`config.mk`:
```
export PLATFORM = ihp-sg13g2
export DESIGN_NAME = pipe_hazard_ctrl
export DESIGN_NICKNAME = d
export VERILOG_FILES = /design/src/rtl/pipe_hazard_ctrl.sv
export SDC_FILE = /design/constraint.sdc
export NUM_CORES = 1
export LEC_CHECK = 0
export ABC_CLOCK_PERIOD_IN_PS = 2700
export BUFFER_PORTS_ARGS = -buffer_cell sg13g2_buf_2
export CAP_MARGIN = 20
export CORE_UTILIZATION = 35
export CTS_CLUSTER_SIZE = 5
export DETAILED_ROUTE_END_ITERATION = 8
export PLACE_DENSITY = 0.68
export SYNTH_ARGS = -nofsm -noshare
export SYNTH_HDL_FRONTEND = slang
export SYNTH_SLANG_ARGS = --single-unit
```
`constraint.sdc`:
```
create_clock -name clk -period 2.7 [get_ports clk]
set_clock_uncertainty 0.05 [all_clocks]
set_input_delay 0.54 -clock clk [delete_from_list [all_inputs] [get_ports clk]]
set_output_delay 0.54 -clock clk [all_outputs]
set_load 0.05 [all_outputs]
```
`src/rtl/pipe_hazard_ctrl.sv`:
```
// pipe_hazard_ctrl
// Hazard and sequencing controller for the ID/EX boundary of the 5-stage
// pipeline. Decides each cycle whether the ID instruction advances, holds
// or is squashed: load-use detection against EX, a busy tracker for the
// multi-cycle mult/div unit, and EX-stage redirect handling. The control
// outputs are combinational so they act in the cycle the hazard appears;
// only the mult/div state, its countdown and the stall counter are stored.
module pipe_hazard_ctrl #(
    parameter int MD_LATENCY = 4,   // legal range 1..15
    parameter int CNT_W      = 16
) (
    input  logic             clk,
    input  logic             rst,
    input  logic             id_valid,
    input  logic [4:0]       id_rs,
    input  logic [4:0]       id_rt,
    input  logic             id_uses_rt,
    input  logic             id_is_muldiv,
    input  logic             id_reads_hilo,
    input  logic             idex_memread,
    input  logic [4:0]       idex_rt,
    input  logic             ex_redirect,
    output logic             pc_write,
    output logic             ifid_write,
    output logic             ifid_flush,
    output logic             idex_bubble,
    output logic             md_issue,
    output logic             md_busy,
    output logic [CNT_W-1:0] stall_cnt
);

    typedef enum logic [0:0] {
        MD_IDLE = 1'b0,
        MD_BUSY = 1'b1
    } md_state_t;

    // Countdown reload: the unit stays busy for MD_LATENCY cycles after issue,
    // the last of which is the one where the countdown reads zero.
    localparam logic [3:0]       MD_LOAD = 4'(MD_LATENCY - 1);
    localparam logic [CNT_W-1:0] CNT_ONE = {{(CNT_W-1){1'b0}}, 1'b1};

    md_state_t        state_r;
    md_state_t        state_nxt_s;
    logic [3:0]       md_cnt_r;
    logic [3:0]       md_cnt_nxt_s;
    logic [CNT_W-1:0] stall_cnt_r;

    logic             rt_match_s;
    logic             rs_match_s;
    logic             lu_s;
    logic             mdh_s;
    logic             stall_s;
    logic             issue_s;
    logic             busy_s;
    logic             cnt_sat_s;

    assign busy_s = (state_r == MD_BUSY);

    // Load-use: a load in EX writes a register the ID instruction reads.
    // Register $zero never carries a real dependency.
    assign rs_match_s = (idex_rt == id_rs);
    assign rt_match_s = id_uses_rt & (idex_rt == id_rt);
    assign lu_s       = id_valid & idex_memread & (idex_rt != 5'd0)
                      & (rs_match_s | rt_match_s);

    // Mult/div hazard: another mult/div or a HI/LO read while the unit works.
    assign mdh_s   = busy_s & id_valid & (id_is_muldiv | id_reads_hilo);

    // A redirect squashes the ID instruction, so its hazards are irrelevant.
    assign stall_s = ~ex_redirect & (lu_s | mdh_s);
    assign issue_s = id_valid & id_is_muldiv & ~busy_s & ~stall_s
                   & ~ex_redirect & ~rst;

    assign cnt_sat_s = &stall_cnt_r;

    // Mult/div busy tracker: next state and countdown value.
    always_comb begin
        state_nxt_s  = state_r;
        md_cnt_nxt_s = md_cnt_r;
        case (state_r)
            MD_IDLE: begin
                if (issue_s) begin
                    state_nxt_s  = MD_BUSY;
                    md_cnt_nxt_s = MD_LOAD;
                end else begin
                    state_nxt_s  = MD_IDLE;
                    md_cnt_nxt_s = md_cnt_r;
                end
            end
            MD_BUSY: begin
                if (md_cnt_r != 4'd0) begin
                    state_nxt_s  = MD_BUSY;
                    md_cnt_nxt_s = md_cnt_r - 4'd1;
                end else begin
                    state_nxt_s  = MD_IDLE;
                    md_cnt_nxt_s = 4'd0;
                end
            end
            default: begin
                state_nxt_s  = MD_IDLE;
                md_cnt_nxt_s = 4'd0;
            end
        endcase
    end

    // Mult/div state register; reset aborts any operation in flight.
    always_ff @(posedge clk) begin
        if (rst) begin
            state_r  <= MD_IDLE;
            md_cnt_r <= 4'd0;
        end else begin
            state_r  <= state_nxt_s;
            md_cnt_r <= md_cnt_nxt_s;
        end
    end

    // Stall counter: counts every stalled cycle, sticks at all-ones.
    always_ff @(posedge clk) begin
        if (rst) begin
            stall_cnt_r <= '0;
        end else if (stall_s && !cnt_sat_s) begin
            stall_cnt_r <= stall_cnt_r + CNT_ONE;
        end else begin
            stall_cnt_r <= stall_cnt_r;
        end
    end

    // Pipeline control in priority order: reset, redirect, stall, advance.
    always_comb begin
        pc_write    = 1'b1;
        ifid_write  = 1'b1;
        ifid_flush  = 1'b0;
        idex_bubble = 1'b0;
        if (rst) begin
            pc_write    = 1'b0;
            ifid_write  = 1'b0;
            ifid_flush  = 1'b1;
            idex_bubble = 1'b1;
        end else if (ex_redirect) begin
            pc_write    = 1'b1;
            ifid_write  = 1'b1;
            ifid_flush  = 1'b1;
            idex_bubble = 1'b1;
        end else if (stall_s) begin
            pc_write    = 1'b0;
            ifid_write  = 1'b0;
            ifid_flush  = 1'b0;
            idex_bubble = 1'b1;
        end else begin
            pc_write    = 1'b1;
            ifid_write  = 1'b1;
            ifid_flush  = 1'b0;
            idex_bubble = 1'b0;
        end
    end

    assign md_issue  = issue_s;
    assign md_busy   = busy_s;
    assign stall_cnt = stall_cnt_r;

endmodule
```
==> impl_summary.log, run 1 <==
[metrics] RSZ-0062 raised after global routing: false
[metrics] total power per unit cell area: 203 nW/um^2
[metrics] crit-path most repeated cell: sg13g2_buf_2
[metrics] sinks on the clock net: 21
[metrics] switching part of the total: 0.171
[metrics] Hold Worst Slack: 0.270 ns
[metrics] clock insertion delay at the later pin of the skew report: 0.19 ns
[metrics] synthesized instance count: 158
[metrics] sequential cell fraction of total power: 0.678
[metrics] Root Driver: sg13g2_buf_4
[metrics] design area: 3070 sq um
[metrics] via count of the first global-routing pass: 1222
[metrics] number of violations of the max-capacitance limit: 0
[metrics] number of diodes: 0
[metrics] Combinational Power Share: 0.084
[metrics] crit-path max FO: 4
[metrics] overall power consumption: 0.623 mW
[metrics] Critical Path RT: 2.11 ns
[metrics] drt initial violations: 36
[metrics] signal arrival time at the worst endpoint: 1.48 ns
[metrics] Critical Path Max Stage Delay: 0.20 ns
[metrics] fraction of layout cells with a size suffix above 1: 0.248
[metrics] CORE AREA: 6630 sq um
[metrics] Leakage: 229 nW
[metrics] worst voltage drop across the vdd grid: 1940 uV
[metrics] part of the cycle the worst path needs: 0.767
[metrics] maximum clock rate: 0.483 GHz
[metrics] min Tclk post-route: 2.07 ns
[metrics] distinct cell type count of the synthesized netlist: 30
[metrics] detailed-routing iteration count for the pre-antenna-repair pass: 4
[metrics] highest-utilization routing layer at the global route stage: Metal2
[metrics] clock network fraction of total power: 0.237
[metrics] pin count of the biggest net entering global routing: 9
[metrics] Clock H-tree levels: 2
[metrics] transition time at the pin with the least slew margin: 0.240 ns
[metrics] class of the tightest hold or removal check: flip-flop to flip-flop
[metrics] DP HPWL: 3840 um
[metrics] count of final setup violators: 0
[metrics] Longest Clk Path Bufs: 2
[metrics] detailed-route via count: 1201
[metrics] effective utilization at floorplan: 0.373
[metrics] beginning of the worst register-to-register path: stall_cnt[10]
[metrics] post_cts resized: 0
[metrics] Metal2 Usage GRT: 0.125
[metrics] chip width: 119 um
[metrics] max-fanout violation count: 0
[metrics] commonest non-fill, non-tap cell in the layout: sg13g2_buf_2
[metrics] area of the die: 14200 sq um
[metrics] Metal2 WL: 2860 um
[metrics] Synth Cell Area: 2470 sq um
[metrics] CTS buffer count: 5
[metrics] initial antenna violation count: 0
[metrics] global-route wire length before repair: 7470 um
[metrics] hold path endpoint: md_cnt_r[3]
[metrics] number of synthesized register bits: 21
[metrics] total gr overflow: 0
[metrics] die outline height: 119 um
[metrics] Synth warnings: 1
[metrics] Slew Viols, Final: 0
[metrics] Metal3 Use GR: 0.0704
[metrics] critical path launch point type: primary input
[metrics] min-delay src: md_cnt_r[3]
[metrics] Fin. Hold Viols: 0
[metrics] setup_tns: 0 ns
[metrics] clock slew at reported path FFs: 0.04 ns
[metrics] final std cells w/o fill: 230
[metrics] routed wire length: 4760 um
[metrics] num tapcells: 0
[metrics] most used flip-flop cell after synthesis: sg13g2_dfrbpq_1
[metrics] category of the critical setup timing path: primary input to output port
[metrics] count of hold buffers inserted by post-cts repair: 0
[metrics] Critical Path, Cell by Cell: buf_2, xor2_1, nor4_2, a22oi_1, o21ai_1, a21oi_1, buf_2
[metrics] Post-DRT Antenna Nets: 0
[metrics] outcome: completed
[metrics] cell count of the worst reg-to-reg path: 7
[metrics] layout overhead on the synthesized area: 24.3%
[metrics] slowest cell on the critical path: sg13g2_o21ai_1
[metrics] Top delay family on crit path: compound AO/OA/AOI/OAI gates
[metrics] Ports: 45
[metrics] routed len/inst: 20.7 um
[metrics] Worst R2R End: stall_cnt[9]
[metrics] slew margin rel.: 0.904
[metrics] post-detailed-route via-to-cell ratio: 5.22
[metrics] net switching power of the design: 0.106 mW
[metrics] post-synthesis area per instance: 15.6 sq um
[metrics] WHS Path Cells: 2
[metrics] sum of Metal3 wire segment lengths after detailed routing: 1840 um
[metrics] placed instance count: 222
[metrics] number of post-CTS setup repair buffers: 0
[metrics] post-layout net count: 252
[metrics] internal power contribution: 0.516 mW
[metrics] Core Rows: 21
[metrics] register-to-register setup slack: 1.17 ns
[metrics] critical path endpoint category: output port
[metrics] cell area reported after detailed placement: 2980 sq um
[metrics] sequential cell area fraction in the yosys report: 0.416
[metrics] weighted congestion at the end of routability-driven global placement: 0.472
[metrics] buffer and inverter count on the worst path: 2
[metrics] Port-buffer cells: 44
[metrics] TritonCTS clock tree: done
[metrics] # DRC: 0
[metrics] commonest cells after routing, fill and taps aside: 44 x sg13g2_buf_2, 21 x sg13g2_dfrbpq_1, 21 x sg13g2_tiehi
[metrics] Global Route Usage Sum: 0.0472
[metrics] global routing Metal4 resource utilization: 0
[metrics] Metal4 wire length: 58 um
[cells by family after synthesis]
| group | count (synthesis) | share of synthesized area |
|---|---|---|
| muxes | 4 | 0.0294 |
| AOI/OAI and AO/OA | 30 | 0.117 |
| xor gates and xnor gates | 12 | 0.0705 |
| DFF | 21 | 0.416 |
| and+or+nand+nor | 72 | 0.306 |
| other | 1 | 0.00294 |
| buffers and inverters | 18 | 0.0573 |
[cells in the mapped netlist (4+ instances only)]
cell / n / area, sq um
sg13g2_nor2b_1: 6 / 54.4
sg13g2_a21oi_1: 14 / 127
sg13g2_xor2_1: 9 / 131
sg13g2_mux2_1: 4 / 72.6
sg13g2_nand3_1: 5 / 45.4
sg13g2_inv_1: 12 / 65.3
sg13g2_dfrbpq_1: 21 / 1030
sg13g2_buf_1: 4 / 29.0
sg13g2_or2_1: 4 / 36.3
sg13g2_nor3_2: 4 / 65.3
sg13g2_nor2_1: 14 / 102
sg13g2_nand4_1: 4 / 43.5
sg13g2_or3_1: 9 / 114
sg13g2_nand2_1: 5 / 36.3
sg13g2_o21ai_1: 12 / 109
[worst min-delay path, delay by kind of cell, from the launching register on]
family / cells / cell delay [ns]
DFF: 1 / 0.19
buffers and inverters: 1 / 0.05
and+or+nand+nor: 1 / 0.05
[metal layers]
metal	up-vias	part of all wire
Metal1	690	-
Metal2	497	0.60
Metal3	14	0.39
Metal4	0	0.012
Metal5	-	0
[layout make-up]
class | instances | area [sq um]
Timing Repair Buffer | 50 | 443
Multi-Input combinational cell | 118 | 1290
Fill cell | 425 | 3560
Sequential cell | 21 | 1030
Tie cell | 21 | 152
Clock buffer | 5 | 72.6
Clock inverter | 3 | 16.3
Inverter | 12 | 65.3
[stage by stage]
step	utilization	setup WS, ns
final	0.463	0.628
after global routing	0.463	0.510
after CTS	0.463	0.618
after detailed placement	0.450	0.621
after global placement	0.450	0.633
after floorplan	-	0.451
[worst max-delay path by stage]
stage | startpoint | slack [ns] | to | depth (start not counted)
CTS | idex_rt[0] | 0.62 | pc_write | 7
floorplan | idex_rt[2] | 0.45 | pc_write | 5
detailed placement | idex_rt[0] | 0.62 | pc_write | 7
finish | idex_rt[0] | 0.63 | ifid_write | 7
global placement | idex_rt[0] | 0.63 | pc_write | 7
global route | idex_rt[0] | 0.51 | pc_write | 7
[power by group through the flow]
stage / combinational (mW) / clock [mW] / sequential, mW
2_1_floorplan: 0.0320 / 0 / 0.429
3_3_place_gp: 0.0522 / 0 / 0.428
3_5_place_dp: 0.0526 / 0 / 0.428
4_1_cts: 0.0528 / 0.154 / 0.422
5_1_grt: 0.0579 / 0.166 / 0.422
6_report: 0.0525 / 0.148 / 0.422
[flip-flops by register name (all words and copies together), names as in the netlist]
| name | count |
|---|---|
| md_busy | 1 |
| stall_cnt | 16 |
| md_cnt_r | 4 |
Power figures use the tool's default switching activity.
==> run 2: changes to the inputs <==
- ABC_CLOCK_PERIOD_IN_PS: 2700 -> 2100
- clock period: 2.7 -> 2.1 ns (I/O delays scaled with it)
==> run 2 against run 1 <==
  * Sequential power increased by 29%
  * Cell area increased by 0.24%
  * Utilization increased by 0.11 points
  * Global-route usage about the same
  * Critical path depth unchanged
  * Die area unchanged
  * Count of clock-buffer cells in the layout unchanged
  * Sequential share of layout area decreased by 0.079 points
  * Combinational power increased by 29%
  * Non-clock buffer count increased by 1
  * Critical endpoint unchanged
  * Routed wire length increased by 0.44%
  * Critical path type unchanged
  * Largest cell class unchanged
  * First-iteration DRC count increased by 67%
  * Largest power group unchanged
==> impl_summary.log, run 2 (synthesis results as in run 1) <==
[metrics] outcome: completed
[metrics] detailed-route via count: 1217 (+1.3%)
[metrics] clock insertion delay at the later pin of the skew report: 0.19 ns (about the same)
[metrics] final standard cell utilization of the core: 0.464 (+0.00109)
[metrics] final std cells w/o fill: 231 (+0.43%)
[metrics] detailed-routing iteration count for the pre-antenna-repair pass: 4 (unchanged)
[metrics] Slew Viols, Final: 0 (unchanged)
[metrics] slew margin rel.: 0.902 (-0.00249)
[metrics] effective utilization at floorplan: 0.373 (unchanged)
[metrics] CTS buffer count: 5 (unchanged)
[metrics] maximum clock rate: 0.538 GHz
[metrics] count of final setup violators: 0 (unchanged)
[metrics] number of violations of the max-capacitance limit: 0 (unchanged)
[metrics] num tapcells: 0 (unchanged)
[metrics] count of hold buffers inserted by post-cts repair: 0 (unchanged)
[metrics] CORE AREA: 6630 sq um (unchanged)
[metrics] class of the tightest hold or removal check: flip-flop to flip-flop
[metrics] post_cts resized: 0 (unchanged)
[metrics] Fin. Hold Viols: 0 (unchanged)
[metrics] total power per unit cell area: 259 nW/um^2 (+28%)
[metrics] post-detailed-route via-to-cell ratio: 5.27 (+0.89%)
[metrics] initial antenna violation count: 0 (unchanged)
[metrics] global-route wire length before repair: 7440 um (-0.39%)
[metrics] setup_tns: 0 ns (unchanged)
[metrics] TritonCTS clock tree: done
[metrics] weighted congestion at the end of routability-driven global placement: 0.472 (about the same)
[metrics] via count of the first global-routing pass: 1226 (+0.33%)
[metrics] placed instance count: 223 (+0.45%)
[metrics] number of diodes: 0 (unchanged)
[metrics] # DRC: 0 (unchanged)
[metrics] Post-DRT Antenna Nets: 0 (unchanged)
[metrics] Ports: 45 (unchanged)
[metrics] Clock H-tree levels: 2 (unchanged)
[metrics] chip width: 119 um (unchanged)
[metrics] category of the critical setup timing path: primary input to output port
[metrics] sinks on the clock net: 21 (unchanged)
[metrics] Root Driver: sg13g2_buf_4
[metrics] part of the cycle the worst path needs: 0.886
[metrics] total gr overflow: 0 (unchanged)
[metrics] Leakage: 226 nW (-1.2%)
[metrics] routed len/inst: 20.7 um (about the same)
[metrics] transition time at the pin with the least slew margin: 0.246 ns (+0.00625 ns)
[metrics] Core Rows: 21 (unchanged)
[metrics] Critical Path RT: 1.63 ns (-0.48 ns)
[metrics] fraction of layout cells with a size suffix above 1: 0.247 (-0.00107)
[metrics] Longest Clk Path Bufs: 2 (unchanged)
[metrics] critical path launch point type: primary input
[metrics] overall power consumption: 0.797 mW (+28%)
[metrics] critical path endpoint category: output port
[metrics] min Tclk post-route: 1.86 ns
[metrics] layout overhead on the synthesized area: 24.6%
[metrics] commonest non-fill, non-tap cell in the layout: sg13g2_buf_2
[metrics] pin count of the biggest net entering global routing: 9 (unchanged)
[metrics] RSZ-0062 raised after global routing: false
[metrics] signal arrival time at the worst endpoint: 1.39 ns (-0.09 ns)
[metrics] Global Route Usage Sum: 0.0471 (-0.0000726)
[metrics] post-layout net count: 253 (+0.40%)
[metrics] crit-path max FO: 4 (unchanged)
[metrics] drt initial violations: 60 (+67%)
[metrics] routed wire length: 4780 um (+0.44%)
[metrics] DP HPWL: 3950 um (+2.9%)
[metrics] number of post-CTS setup repair buffers: 0 (unchanged)
[metrics] Largest register FFs: 16 (unchanged)
[metrics] clock slew at reported path FFs: 0.04 ns (about the same)
[metrics] Port-buffer cells: 44 (unchanged)
[metrics] commonest cells after routing, fill and taps aside: 44 x sg13g2_buf_2, 21 x sg13g2_dfrbpq_1, 21 x sg13g2_tiehi
[metrics] die outline height: 119 um (unchanged)
[metrics] worst voltage drop across the vdd grid: 2010 uV (+3.7%)
[metrics] area of the die: 14200 sq um (unchanged)
[metrics] max-fanout violation count: 0 (unchanged)
## run 2: changes by cell type in the layout (fill, tap and decap cells not counted)
cell          previous run  this run
sg13g2_buf_1             6         7
## run 2: critical path, cell delays in order
cell            delay (ns)
sg13g2_buf_2          0.07
sg13g2_xor2_1         0.11
sg13g2_nor4_2         0.17
sg13g2_a22oi_1        0.11
sg13g2_o21ai_1        0.20
sg13g2_a21oi_1        0.14
sg13g2_buf_2          0.17
## run 2: area by class of cell
type,count,area [sq um]
sequential,21,1030
tie,21,152
multi-input combinational,118,1290
fill,442,3550
clock buffer,5,72.6
timing repair buffer,51,450
clock inverter,3,16.3
inverter,12,65.3
## run 2: path summary, 6_finish.rpt
check               start            to  slack (ns)  depth (start not counted)
max reg2reg  stall_cnt[9]  stall_cnt[5]        0.63                          7
max            idex_rt[0]    ifid_write        0.24                          7
min           md_cnt_r[3]   md_cnt_r[3]        0.26                          2
min reg2reg   md_cnt_r[3]   md_cnt_r[3]        0.26                          2
## run 2: layer usage
| metal | wire, um | global-route usage |
|---|---|---|
| Metal2 | 2790 | 0.123 |
| Metal3 | 1940 | 0.0722 |
| Metal4 | 53 | 0 |
| Metal5 | 0 | 0 |
## run 2: through the flow
stage | setup slack, ns | hold slack, ns | instance area (sq um)
after floorplan | 0.0909 | 0.218 | 2620
after global placement | 0.240 | 0.241 | 2990
after detailed placement | 0.226 | 0.246 | 2990
after CTS | 0.222 | 0.260 | 3080
after global routing | 0.127 | 0.299 | 3080
final | 0.240 | 0.261 | 3080
## run 2: power breakdown
part	internal, mW	switching (mW)
clock	0.0920	0.0936
sequential	0.542	0.00129
combinational	0.0294	0.0384
